--- config.mk ---
export PLATFORM = ihp-sg13g2
export DESIGN_NAME = serial_tx
export DESIGN_NICKNAME = d
export VERILOG_FILES = /design/src/rtl/serial_tx.sv
export SDC_FILE = /design/constraint.sdc
export NUM_CORES = 1
export LEC_CHECK = 0
export ABC_AREA = 1
export BUFFER_PORTS_ARGS = -buffer_cell sg13g2_buf_2
export CORE_AREA = 20 20 83 86
export CTS_BUF_LIST = sg13g2_buf_2 sg13g2_buf_4 sg13g2_buf_8
export CTS_CLUSTER_SIZE = 8
export DETAILED_ROUTE_END_ITERATION = 10
export DIE_AREA = 0 0 103 106
export PLACE_DENSITY = 0.65
export REMOVE_ABC_BUFFERS = 1
export SYNTH_ARGS = -nofsm -noshare
export SYNTH_HDL_FRONTEND = slang
export SYNTH_SLANG_ARGS = --single-unit
--- constraint.sdc ---
create_clock -name clk -period 0.8 [get_ports clk]
set_input_delay 0.08 -clock clk [delete_from_list [all_inputs] [get_ports clk]]
set_output_delay 0.08 -clock clk [all_outputs]
set_load 0.01 [all_outputs]
--- src/rtl/serial_tx.sv ---
// Serial frame transmitter: start bit, DATA_BITS data LSB first, optional odd parity, stop bit.
// Ports: clk, reset (sync, active-high), in_valid/in_data/in_ready handshake, txd line, busy, done pulse.
module serial_tx #(
  parameter int DATA_BITS = 8,
  parameter int PARITY_EN = 1
) (
  input  logic                 clk,
  input  logic                 reset,
  input  logic                 in_valid,
  input  logic [DATA_BITS-1:0] in_data,
  output logic                 in_ready,
  output logic                 txd,
  output logic                 busy,
  output logic                 done
);

  localparam int CW = (DATA_BITS > 1) ? $clog2(DATA_BITS) : 1;

  localparam logic [2:0] IDLE   = 3'd0;
  localparam logic [2:0] START  = 3'd1;
  localparam logic [2:0] DATA   = 3'd2;
  localparam logic [2:0] PARITY = 3'd3;
  localparam logic [2:0] STOP   = 3'd4;

  localparam logic [CW-1:0] LAST = CW'(DATA_BITS - 1);

  logic [2:0]           state, state_n;
  logic [DATA_BITS-1:0] shreg, shreg_n;
  logic [CW-1:0]        cnt, cnt_n;
  logic                 par, par_n;
  logic                 accept;
  logic                 txd_n, busy_n, done_n;

  assign in_ready = (state == IDLE) || (state == STOP);
  assign accept   = in_valid && in_ready;

  always_comb begin
    state_n = state;
    shreg_n = shreg;
    cnt_n   = cnt;
    par_n   = par;
    case (state)
      IDLE, STOP: begin
        state_n = IDLE;
        if (accept) begin
          state_n = START;
          shreg_n = in_data;
          par_n   = ~^in_data;
        end
      end
      START: begin
        state_n = DATA;
        cnt_n   = '0;
      end
      DATA: begin
        if (cnt == LAST) begin
          state_n = (PARITY_EN != 0) ? PARITY : STOP;
        end else begin
          // Shift on the way to the next data cycle so the
          // registered txd picks up the upcoming bit.
          cnt_n   = cnt + 1'b1;
          shreg_n = shreg >> 1;
        end
      end
      PARITY: state_n = STOP;
      default: state_n = IDLE;
    endcase
  end

  // Outputs are decoded from the next state and registered
  // alongside it, so they line up with the state they describe.
  always_comb begin
    txd_n  = 1'b1;
    busy_n = 1'b1;
    done_n = 1'b0;
    unique case (1'b1)
      (state_n == START):  txd_n  = 1'b0;
      (state_n == DATA):   txd_n  = shreg_n[0];
      (state_n == PARITY): txd_n  = par_n;
      (state_n == STOP):   done_n = 1'b1;
      default:             busy_n = 1'b0;
    endcase
  end

  always_ff @(posedge clk) begin
    if (reset) begin
      state <= IDLE;
      shreg <= '0;
      cnt   <= '0;
      par   <= 1'b0;
      txd   <= 1'b1;
      busy  <= 1'b0;
      done  <= 1'b0;
    end else begin
      state <= state_n;
      shreg <= shreg_n;
      cnt   <= cnt_n;
      par   <= par_n;
      txd   <= txd_n;
      busy  <= busy_n;
      done  <= done_n;
    end
  end

endmodule
==> summary.md, run 1 <==
| Metric | Value |
|---|---|
| Outcome | `complete, but fails checks` |
| Failing checks | `negative setup slack` |
| Critical path class | `flip-flop to flip-flop` |
| Post-Syn Area | `1630 µm²` |
| Largest net degree at the start of global routing | `9` |
| Relative slew slack | `94.6%` |
| Worst-path fanout max | `8` |
| Die H | `106 µm` |
| Critical path arrival | `0.93 ns` |
| RSZ-0062 raised after global routing | `yes` |
| Vias post-DR | `779` |
| VDD IR-drop max | `6.32 mV` |
| Depth of the worst hold-timing path | `2` |
| # diodes | `0` |
| Crit path max-delay cell type | `dfrbpq_2` |
| R2R setup slack | `-0.07 ns` |
| Worst R2R Path Depth | `7` |
| Metal3 routed WL | `1200 µm` |
| Area occupied by multi-input gates | `764 µm²` |
| Syn avg cell area | `16.7 µm²` |
| Total GRT Usage | `4.14%` |
| Starting Density | `43.3%` |
| DR pass1 iterations | `4` |
| First-pass GRT wire length | `4880 µm` |
| Crit path required time | `0.86 ns` |
| Final setup fails | `13` |
| Synth unique cells | `21` |
| Clock period minus final worst setup slack | `0.870 ns` |
| DRT iter0 DRCs | `41` |
| Hold Crit Class | `primary input to flip-flop` |
| Total congestion overflow | `0` |
| Most frequent cells in the layout | `buf_2, buf_1, tiehi` |
| Worst path buffer plus inverter count | `3` |
| Num CTS Buffers | `5` |
| Core Footprint | `3770 µm²` |
| Pins over their fanout limit | `0` |
| Max-cap violation count | `0` |
| Lkg Pwr | `106 nW` |
| Initial antenna violation count | `0` |
| Port Buffer Count | `14` |
| Pwr dens | `855 nW/µm²` |
| Final Max Slew Viols | `0` |
| Worst Setup End Kind | `flip-flop` |
| Storage cell area | `838 µm²` |
| Fillers | `232` |
| Dpl hpwl | `2260 µm` |
| Clock latency on the worst-skew pair | `0.19 ns` |
| Average vias per placed instance | `4.87` |
| Yosys reg bits | `17` |
| Worst setup margin | `-0.0701 ns` |
| Pre-CTS setup slack | `-0.136 ns` |
| Setup Skew | `0.00638 ns` |
| Placement Cell Area | `2020 µm²` |
| Commonest non-fill, non-tap cell in the layout | `buf_2` |
| Syn. warnings | `1` |
| Wire per inst | `17.8 µm` |
| Worst-margin pin slew | `0.136 ns` |
| Worst reg2reg startpoint | `state[1]$_SDFF_PP0_` |
| Residual DRC | `0` |
| Area Growth Syn to Fin | `32.2%` |
| Row count | `16` |
| Crit path max-delay family | `simple AND/OR/NAND/NOR gates` |
| CTS tree | `built` |
| Vias in the first global route | `825` |
| Synthesized instance count | `98` |
| Crit start category | `flip-flop` |
| H-tree depth | `2` |
| Final hold vios | `0` |
| Worst Min Path Start | `reset` |
| Die width | `103 µm` |
| Fmax | `1.15 GHz` |
| Final antenna-violating net count | `0` |
| Clock transition at path regs | `0.05 ns` |
| RD Place Congestion | `0.496` |
| Final core occ | `57.3%` |
| Pwr Total | `1.85 mW` |
| Hold Path End | `cnt[2]$_SDFFE_PP0P_` |
| Nets | `170` |
| Cell area after layout | `2160 µm²` |
| Largest stage delay, worst path | `0.21 ns` |
| Wl on Metal2 | `1610 µm` |
| Metal4 Routed Length | `30 µm` |
| Share of layout cells above drive strength 1 | `30.0%` |
| Die area | `10900 µm²` |
| Period Utilization, post-route | `109%` |
| Register area share after synthesis | `51.0%` |
| CP cell instances | `inv_2 > nor3_2 > nand2_2 > buf_2 > inv_4 > nor2_1 > nor3_1` |
| Clock buffer depth | `2` |
| Root Buffer Master | `buf_2` |
| CTS sink cnt | `17` |
| Total length of routed wires | `2850 µm` |
| FF-to-FF End | `cnt[0]$_SDFFE_PP0P_` |
| # Taps | `0` |
| I/O pin count | `15` |
logic make-up (layout without fill, tap and decap cells):
kind of cell	after synthesis	count (layout)	share of synthesized area, %
AO/OA/AOI/OAI	16	16	9.64
XOR/XNOR	9	9	7.99
buffers and inverters	6	52	3.00
flip-flops	17	17	51.0
other	1	17	0.444
AND/OR/NAND/NOR	49	49	28.0
how the worst max path moves through the flow:
stage | slack (ns) | end | cells after the start | startpoint
2_1_floorplan | -0.09 | txd$_SDFF_PP1_ | 7 | state[0]$_SDFF_PP0_
3_3_place_gp | -0.11 | cnt[1]$_SDFFE_PP0P_ | 7 | done$_SDFF_PP0_
3_5_place_dp | -0.14 | cnt[1]$_SDFFE_PP0P_ | 7 | done$_SDFF_PP0_
4_1_cts | -0.08 | txd$_SDFF_PP1_ | 9 | state[1]$_SDFF_PP0_
5_1_grt | -0.15 | txd$_SDFF_PP1_ | 9 | state[1]$_SDFF_PP0_
6_report | -0.07 | cnt[0]$_SDFFE_PP0P_ | 7 | state[1]$_SDFF_PP0_
what timing repair did:
action,in CTS,in global routing
gates resized for setup,9,5
pin swaps,3,5
hold buffers,0,0
hold endpoints to repair,0,0
setup buffers,3,1
endpoints found under the setup margin,14,13
final cells by class:
| type | instances | share of cell area, % |
|---|---|---|
| Multi-Input combinational cell | 74 | 35.3 |
| Sequential cell | 17 | 38.8 |
| Tie cell | 17 | 5.71 |
| Clock buffer | 5 | 2.10 |
| Timing Repair Buffer | 40 | 15.7 |
| Clock inverter | 3 | 0.756 |
| Inverter | 4 | 1.60 |
through the flow:
step | cells | TNS, ns | hold slack (ns)
global placement | 149 | -0.650 | 0.291
finish | 160 | -0.666 | 0.0940
CTS | 160 | -0.729 | 0.0923
global route | 160 | -1.53 | 0.0864
floorplan | 112 | -0.413 | 0.133
detailed placement | 149 | -0.764 | 0.300
routing by layer:
| metal | part of all wire, % | GRT usage, % |
|---|---|---|
| Metal5 | 0 | 0 |
| Metal4 | 1.1 | 0 |
| Metal3 | 42 | 6.35 |
| Metal2 | 57 | 10.9 |
sequential cells by signal (all words and copies together), names as in the netlist:
name	cells
txd	1
cnt	3
busy	1
par	1
state	2
shreg	8
done	1
Yosys cell counts:
master	count	area, µm²
dfrbpq_1	17	833
nand2_1	10	72.6
buf_4	1	14.5
nor2b_2	1	12.7
xor2_1	3	43.5
buf_1	1	7.26
inv_1	1	5.44
nand3_1	10	90.7
a21oi_1	9	81.6
inv_2	3	21.8
nor3_2	2	32.7
xnor2_1	6	87.1
nand2b_2	2	29.0
nor2b_1	4	36.3
nor3_1	3	27.2
nor2_1	7	50.8
nor2_2	3	32.7
nand2_2	5	54.4
a22oi_1	7	75.9
nand2b_1	2	18.1
tiehi	1	7.26
where the power goes:
part	total (mW)	internal, mW	switching, mW
Combinational	0.286	0.138	0.149
Sequential	1.23	1.21	0.0170
Clock	0.332	0.135	0.196
No activity file was read; power rests on OpenSTA's default activity.
==> inputs of run 2 (changes only) <==
==> constraint.sdc (replaced) <==
create_clock -name clk -period 0.8 [get_ports clk]
set_input_delay 0.12 -clock clk [delete_from_list [all_inputs] [get_ports clk]]
set_output_delay 0.12 -clock clk [all_outputs]
set_load 0.01 [all_outputs]
==> summary.md, run 2 (synthesized netlist as in run 1, its figures left out) <==
| Metric | Value |
|---|---|
| Outcome | `complete, but fails checks (unchanged)` |
| Failing checks | `negative setup slack (unchanged)` |
| FF-to-FF End | `txd$_SDFF_PP1_ (was cnt[0]$_SDFFE_PP0P_)` |
| Nets | `178 (was 170)` |
| Worst-margin pin slew | `0.140 ns (was 0.136 ns)` |
| Clock period minus final worst setup slack | `0.881 ns (was 0.870 ns)` |
| Lkg Pwr | `104 nW (was 106 nW)` |
| Die width | `103 µm (unchanged)` |
| Die area | `10900 µm² (unchanged)` |
| Vias in the first global route | `883 (was 825)` |
| # Taps | `0 (unchanged)` |
| Clock latency on the worst-skew pair | `0.20 ns (was 0.19 ns)` |
| Final antenna-violating net count | `0 (unchanged)` |
| Final hold vios | `0 (unchanged)` |
| Crit path max-delay family | `simple AND/OR/NAND/NOR gates (unchanged)` |
| Share of layout cells above drive strength 1 | `29.8% (was 30.0%)` |
| Average vias per placed instance | `4.83 (was 4.87)` |
| Worst Setup End Kind | `flip-flop (unchanged)` |
| Starting Density | `43.3% (unchanged)` |
| Area Growth Syn to Fin | `37.2% (was 32.2%)` |
| CTS tree | `built (unchanged)` |
| Clock transition at path regs | `0.05 ns (about the same)` |
| Max-cap violation count | `0 (unchanged)` |
| RD Place Congestion | `0.496 (about the same)` |
| Pins over their fanout limit | `0 (unchanged)` |
| Num CTS Buffers | `5 (unchanged)` |
| Die H | `106 µm (unchanged)` |
| CP cell instances | `inv_2 > nor3_2 > nand2_2 > nand2_2 > nor2b_2 > nor3_2 > nand2_2 > nand2b_2 > nand2_2 (was inv_2 > nor3_2 > nand2_2 > buf_2 > inv_4 > nor2_1 > nor3_1)` |
| Critical path arrival | `0.97 ns (was 0.93 ns)` |
| First-pass GRT wire length | `5080 µm (was 4880 µm)` |
| Fmax | `1.14 GHz (was 1.15 GHz)` |
| Total congestion overflow | `0 (unchanged)` |
| I/O pin count | `15 (unchanged)` |
| Number of flip-flops in the largest register | `8 (unchanged)` |
| Crit path max-delay cell type | `dfrbpq_2 (unchanged)` |
| Total GRT Usage | `4.34% (was 4.14%)` |
| Regs by FF count | `shreg x8, cnt x3, state x2 (unchanged)` |
| Post-Route Setup TNS | `-0.542 ns (was -0.666 ns)` |
| Final setup fails | `12 (was 13)` |
| Most used cell, CP | `nand2_2` |
| Hold Path End | `cnt[2]$_SDFFE_PP0P_ (unchanged)` |
| H-tree depth | `2 (unchanged)` |
| Dpl hpwl | `2280 µm (was 2260 µm)` |
| R2R setup slack | `-0.08 ns (was -0.07 ns)` |
| Crit path required time | `0.88 ns (was 0.86 ns)` |
| # diodes | `0 (unchanged)` |
| RSZ-0062 raised after global routing | `yes (unchanged)` |
| Largest stage delay, worst path | `0.21 ns (about the same)` |
| Worst setup margin | `-0.0809 ns (was -0.0701 ns)` |
| Critical path class | `flip-flop to flip-flop (unchanged)` |
| Period Utilization, post-route | `110% (was 109%)` |
| Relative slew slack | `94.4% (was 94.6%)` |
| Setup Skew | `0.00895 ns (was 0.00638 ns)` |
| Worst-path fanout max | `4 (was 8)` |
| Core Footprint | `3770 µm² (unchanged)` |
| Worst reg2reg startpoint | `state[1]$_SDFF_PP0_ (unchanged)` |
| Wire per inst | `17.4 µm (was 17.8 µm)` |
| CTS sink cnt | `17 (unchanged)` |
| DR pass1 iterations | `4 (unchanged)` |
| Top reg by flops | `shreg (unchanged)` |
| Clock buffer depth | `2 (unchanged)` |
| Total length of routed wires | `2930 µm (was 2850 µm)` |
| Pwr dens | `833 nW/µm² (was 855 nW/µm²)` |
| Commonest non-fill, non-tap cell in the layout | `buf_1 (was buf_2)` |
| Final Max Slew Viols | `0 (unchanged)` |
| Crit start category | `flip-flop (unchanged)` |
| Hold Crit Class | `primary input to flip-flop (unchanged)` |
| Initial antenna violation count | `0 (unchanged)` |
| Row count | `16 (unchanged)` |
| VDD IR-drop max | `4.70 mV (was 6.32 mV)` |
| Vias post-DR | `811 (was 779)` |
| Worst R2R Path Depth | `9 (was 7)` |
| Worst Min Path Start | `reset (unchanged)` |
| DRT iter0 DRCs | `27 (was 41)` |
| Most frequent cells in the layout | `buf_1, buf_2, tiehi (was buf_2, buf_1, tiehi)` |
| Depth of the worst hold-timing path | `2 (unchanged)` |
| Port Buffer Count | `14 (unchanged)` |
| Residual DRC | `0 (unchanged)` |
| Largest net degree at the start of global routing | `9 (unchanged)` |
| Worst path buffer plus inverter count | `1 (was 3)` |
| Pwr Total | `1.87 mW (was 1.85 mW)` |
| Root Buffer Master | `buf_2 (unchanged)` |
## run 2: cell types whose count changed in the layout (fill, tap and decap cells not counted), sizes merged
| cell | before | now |
|---|---|---|
| buf | 45 | 53 |
## run 2: timing repair
action,in CTS,in global routing
pin swaps,4,7
endpoints found under the setup margin,13,15
hold buffers,0,0
resized for setup,13,4
setup buffers,5,1
## run 2: per-stage QoR
stage	utilization, %	hold WS (ns)	setup WS (ns)	cell area, µm²	instances
floorplan	-	0.173	-0.0926	1730	112
global placement	55.0	0.294	-0.0920	2080	156
global route	59.4	0.100	-0.168	2240	168
CTS	59.5	0.109	-0.0937	2250	168
finish	59.4	0.114	-0.0809	2240	168
detailed placement	55.0	0.305	-0.109	2080	156
## run 2: worst max path at each step
stage                              from                  end  slack, ns  cells past startpoint
global placement        done$_SDFF_PP0_  cnt[1]$_SDFFE_PP0P_      -0.09                      7
floorplan           state[0]$_SDFF_PP0_       txd$_SDFF_PP1_      -0.09                      7
CTS                     done$_SDFF_PP0_  cnt[1]$_SDFFE_PP0P_      -0.09                      7
global route        state[1]$_SDFF_PP0_       txd$_SDFF_PP1_      -0.17                      9
detailed placement  state[1]$_SDFF_PP0_       txd$_SDFF_PP1_      -0.11                      9
finish              state[1]$_SDFF_PP0_       txd$_SDFF_PP1_      -0.08                      9
## run 2: final cells by class
class / count / area [µm²]
Clock inverter: 3 / 16.3
Inverter: 4 / 38.1
Multi-Input combinational cell: 74 / 767
Fill cell: 221 / 1530
Timing Repair Buffer: 48 / 414
Tie cell: 17 / 123
Clock buffer: 5 / 45.4
Sequential cell: 17 / 838
## run 2: routing by layer
layer / global-route usage [%] / routed length, µm / vias up
Metal3: 6.16 / 1150 / 14
Metal1: - / - / 464
Metal4: 0 / 60 / 0
Metal2: 12.1 / 1720 / 333
Metal5: 0 / 0 / -
## run 2: report_power, final
group,internal (mW),total [mW],switching [mW]
registers,1.21,1.23,0.0167
clock network,0.135,0.336,0.200
logic,0.150,0.302,0.152
total,1.50,1.87,0.369
==> inputs of run 3 (changes only) <==
--- a/config.mk
+++ b/config.mk
@@ -12,7 +12,7 @@
 export CTS_CLUSTER_SIZE = 8
 export DETAILED_ROUTE_END_ITERATION = 10
 export DIE_AREA = 0 0 103 106
-export PLACE_DENSITY = 0.65
+export PLACE_DENSITY = 0.63
 export REMOVE_ABC_BUFFERS = 1
 export SYNTH_ARGS = -nofsm -noshare
 export SYNTH_HDL_FRONTEND = slang
==> constraint.sdc (replaced) <==
create_clock -name clk -period 1.07 [get_ports clk]
set_input_delay 0.1605 -clock clk [delete_from_list [all_inputs] [get_ports clk]]
set_output_delay 0.1605 -clock clk [all_outputs]
set_load 0.01 [all_outputs]
==> summary.md, run 3 (synthesized netlist as in run 1, its figures left out) <==
| Metric | Value |
|---|---|
| Worst setup margin | `0.126 ns (was -0.0809 ns)` |
| Post-Route Setup TNS | `0 ns (was -0.542 ns)` |
| Switching pwr | `256 µW (was 369 µW)` |
| Regs by FF count | `shreg x8, cnt x3, state x2 (unchanged)` |
| Commonest non-fill, non-tap cell in the layout | `buf_2 (was buf_1)` |
| Fillers | `241 (was 221)` |
| Worst-path fanout max | `6 (was 4)` |
| Final hold vios | `0 (unchanged)` |
| CTS sink cnt | `17 (unchanged)` |
| Lkg Pwr | `117 nW (was 104 nW)` |
| Share of layout cells above drive strength 1 | `25.2% (was 29.8%)` |
| Die width | `103 µm (unchanged)` |
| Total congestion overflow | `0 (unchanged)` |
| DRT iter0 DRCs | `12 (was 27)` |
| # Taps | `0 (unchanged)` |
| Clock buffer depth | `2 (unchanged)` |
| Crit path required time | `1.13 ns (was 0.88 ns)` |
| Most frequent cells in the layout | `buf_2, dfrbpq_1, tiehi (was buf_1, buf_2, tiehi)` |
| Vias post-DR | `705 (was 811)` |
| Core Footprint | `3770 µm² (unchanged)` |
| Clock transition at path regs | `0.06 ns (was 0.05 ns)` |
| Port Buffer Count | `14 (unchanged)` |
| I/O pin count | `15 (unchanged)` |
| Cell total after placement | `131 (was 156)` |
| Area Growth Syn to Fin | `19.5% (was 37.2%)` |
| Average vias per placed instance | `5.07 (was 4.83)` |
| Num CTS Buffers | `5 (unchanged)` |
| Worst-margin pin slew | `0.160 ns (was 0.140 ns)` |
| Worst reg2reg startpoint | `state[1]$_SDFF_PP0_ (unchanged)` |
| Clock period minus final worst setup slack | `0.944 ns (was 0.881 ns)` |
| Relative slew slack | `93.6% (was 94.4%)` |
| Hold Path End | `shreg[4]$_SDFFE_PP0P_ (was cnt[2]$_SDFFE_PP0P_)` |
| Worst R2R Path Depth | `8 (was 9)` |
| Top reg by flops | `shreg (unchanged)` |
| Vias in the first global route | `780 (was 883)` |
| Final antenna-violating net count | `0 (unchanged)` |
| Max-cap violation count | `0 (unchanged)` |
| Number of flip-flops in the largest register | `8 (unchanged)` |
| Starting Density | `43.3% (unchanged)` |
| Critical path class | `flip-flop to flip-flop (unchanged)` |
| Depth of the worst hold-timing path | `2 (unchanged)` |
| First-pass GRT wire length | `4530 µm (was 5080 µm)` |
| Nets | `149 (was 178)` |
| Clock latency on the worst-skew pair | `0.19 ns (was 0.20 ns)` |
| Cell internal pwr | `1.08 mW (was 1.50 mW)` |
| Row count | `16 (unchanged)` |
| Total GRT Usage | `3.86% (was 4.34%)` |
| Crit start category | `flip-flop (unchanged)` |
| Critical path arrival | `1.00 ns (was 0.97 ns)` |
| CTS tree | `built (unchanged)` |
| Largest net degree at the start of global routing | `9 (unchanged)` |
| Switching Share | `19.1% (was 19.8%)` |
| Hold buffers post-CTS | `0 (unchanged)` |
| Period Utilization, post-route | `88.2% (was 110%)` |
| Flop pwr share | `68.6% (was 65.9%)` |
| VDD IR-drop max | `4.28 mV (was 4.70 mV)` |
| Setup Skew | `0.0109 ns (was 0.00895 ns)` |
| Die area | `10900 µm² (unchanged)` |
| R2R setup slack | `0.13 ns (was -0.08 ns)` |
| H-tree depth | `2 (unchanged)` |
| Wire per inst | `18.9 µm (was 17.4 µm)` |
| Total length of routed wires | `2620 µm (was 2930 µm)` |
| RSZ-0062 raised after global routing | `no (was yes)` |
| Initial antenna violation count | `0 (unchanged)` |
| Pwr dens | `686 nW/µm² (was 833 nW/µm²)` |
| Combinational Power Share | `13.0% (was 16.2%)` |
| Residual DRC | `0 (unchanged)` |
| Finished Layout Cells | `139 (was 168)` |
| Post CTS Setup Buffer Count | `0 (was 5)` |
| Worst Min Path Start | `reset (unchanged)` |
| Dpl hpwl | `2100 µm (was 2280 µm)` |
| Hold Crit Class | `primary input to flip-flop (unchanged)` |
| FF-to-FF End | `cnt[1]$_SDFFE_PP0P_ (was txd$_SDFF_PP1_)` |
| DR pass1 iterations | `4 (unchanged)` |
| Pins over their fanout limit | `0 (unchanged)` |
| Root Buffer Master | `buf_2 (unchanged)` |
| Pre-CTS setup slack | `0.133 ns (was -0.109 ns)` |
| Post-CTS resize count | `0 (was 13)` |
| Clock power frac | `18.4% (was 18.0%)` |
| # diodes | `0 (unchanged)` |
| RD Place Congestion | `0.484 (was 0.496)` |
| Die H | `106 µm (unchanged)` |
| Outcome | `completed (was complete, but fails checks)` |
| Final Max Slew Viols | `0 (unchanged)` |
| Worst Setup End Kind | `flip-flop (unchanged)` |
| Fmax | `1.06 GHz (was 1.14 GHz)` |
| Final setup fails | `0 (was 12)` |
run 3: cell types whose count changed in the layout (fill, tap and decap cells not counted), moves of 2 or more:
cell      before  now
buf_8          2    0
nor2_2         5    3
buf_2         23   19
nor2b_1        1    4
nor2_1         5    7
dfrbpq_1      14   17
buf_1         28    5
dfrbpq_2       3    0
nor2b_2        4    1
run 3: per-layer routing:
metal   routed length [µm]  vias to the layer above  share of wire (%)  GRT usage [%]
Metal3                1150                        2                 44           5.79
Metal2                1450                      295                 55           10.3
Metal1                   -                      408                  -              -
Metal4                  26                        0               0.99              0
Metal5                   0                        -                  0              0
run 3: power groups by stage:
| stage | registers, mW | clock network [mW] | logic (mW) |
|---|---|---|---|
| after floorplan | 0.931 | 0 | 0.116 |
| after detailed placement | 0.933 | 0 | 0.175 |
| after global placement | 0.932 | 0 | 0.173 |
| final | 0.919 | 0.246 | 0.175 |
| after global routing | 0.920 | 0.283 | 0.196 |
| after CTS | 0.919 | 0.256 | 0.175 |
run 3: how the worst max path moves through the flow:
stage	start	endpoint	slack, ns	depth (start not counted)
global route	state[1]$_SDFF_PP0_	cnt[1]$_SDFFE_PP0P_	0.04	8
global placement	state[0]$_SDFF_PP0_	shreg[4]$_SDFFE_PP0P_	0.14	6
CTS	state[0]$_SDFF_PP0_	cnt[1]$_SDFFE_PP0P_	0.12	8
finish	state[1]$_SDFF_PP0_	cnt[1]$_SDFFE_PP0P_	0.13	8
floorplan	state[0]$_SDFF_PP0_	txd$_SDFF_PP1_	0.18	7
detailed placement	state[0]$_SDFF_PP0_	shreg[4]$_SDFFE_PP0P_	0.13	6
run 3: stage by stage:
| stage | area, µm² | hold slack (ns) | power [mW] | util, % |
|---|---|---|---|---|
| 4_1_cts | 1950 | 0.134 | 1.35 | 51.8 |
| 5_1_grt | 1950 | 0.128 | 1.40 | 51.8 |
| 3_3_place_gp | 1890 | 0.298 | 1.10 | 50.1 |
| 3_5_place_dp | 1890 | 0.299 | 1.11 | 50.1 |
| 2_1_floorplan | 1730 | 0.213 | 1.05 | - |
| 6_report | 1950 | 0.139 | 1.34 | 51.8 |
run 3: layout make-up:
class                           instances  area, µm²  share of cell area (%)
Clock inverter                          3       16.3                   0.836
Sequential cell                        17        833                    42.6
Timing Repair Buffer                   19        163                    8.36
Clock buffer                            5       45.4                    2.32
Multi-Input combinational cell         74        746                    38.2
Inverter                                4       27.2                    1.39
Tie cell                               17        123                    6.31
run 3: critical path: stages, from the launching register on:
cell      delay (ns)
dfrbpq_1        0.22
nor2_2          0.06
nand2_2         0.08
inv_2           0.08
nor2_2          0.09
nand2b_2        0.07
nor2b_1         0.09
nor2_1          0.05
nor3_1          0.07
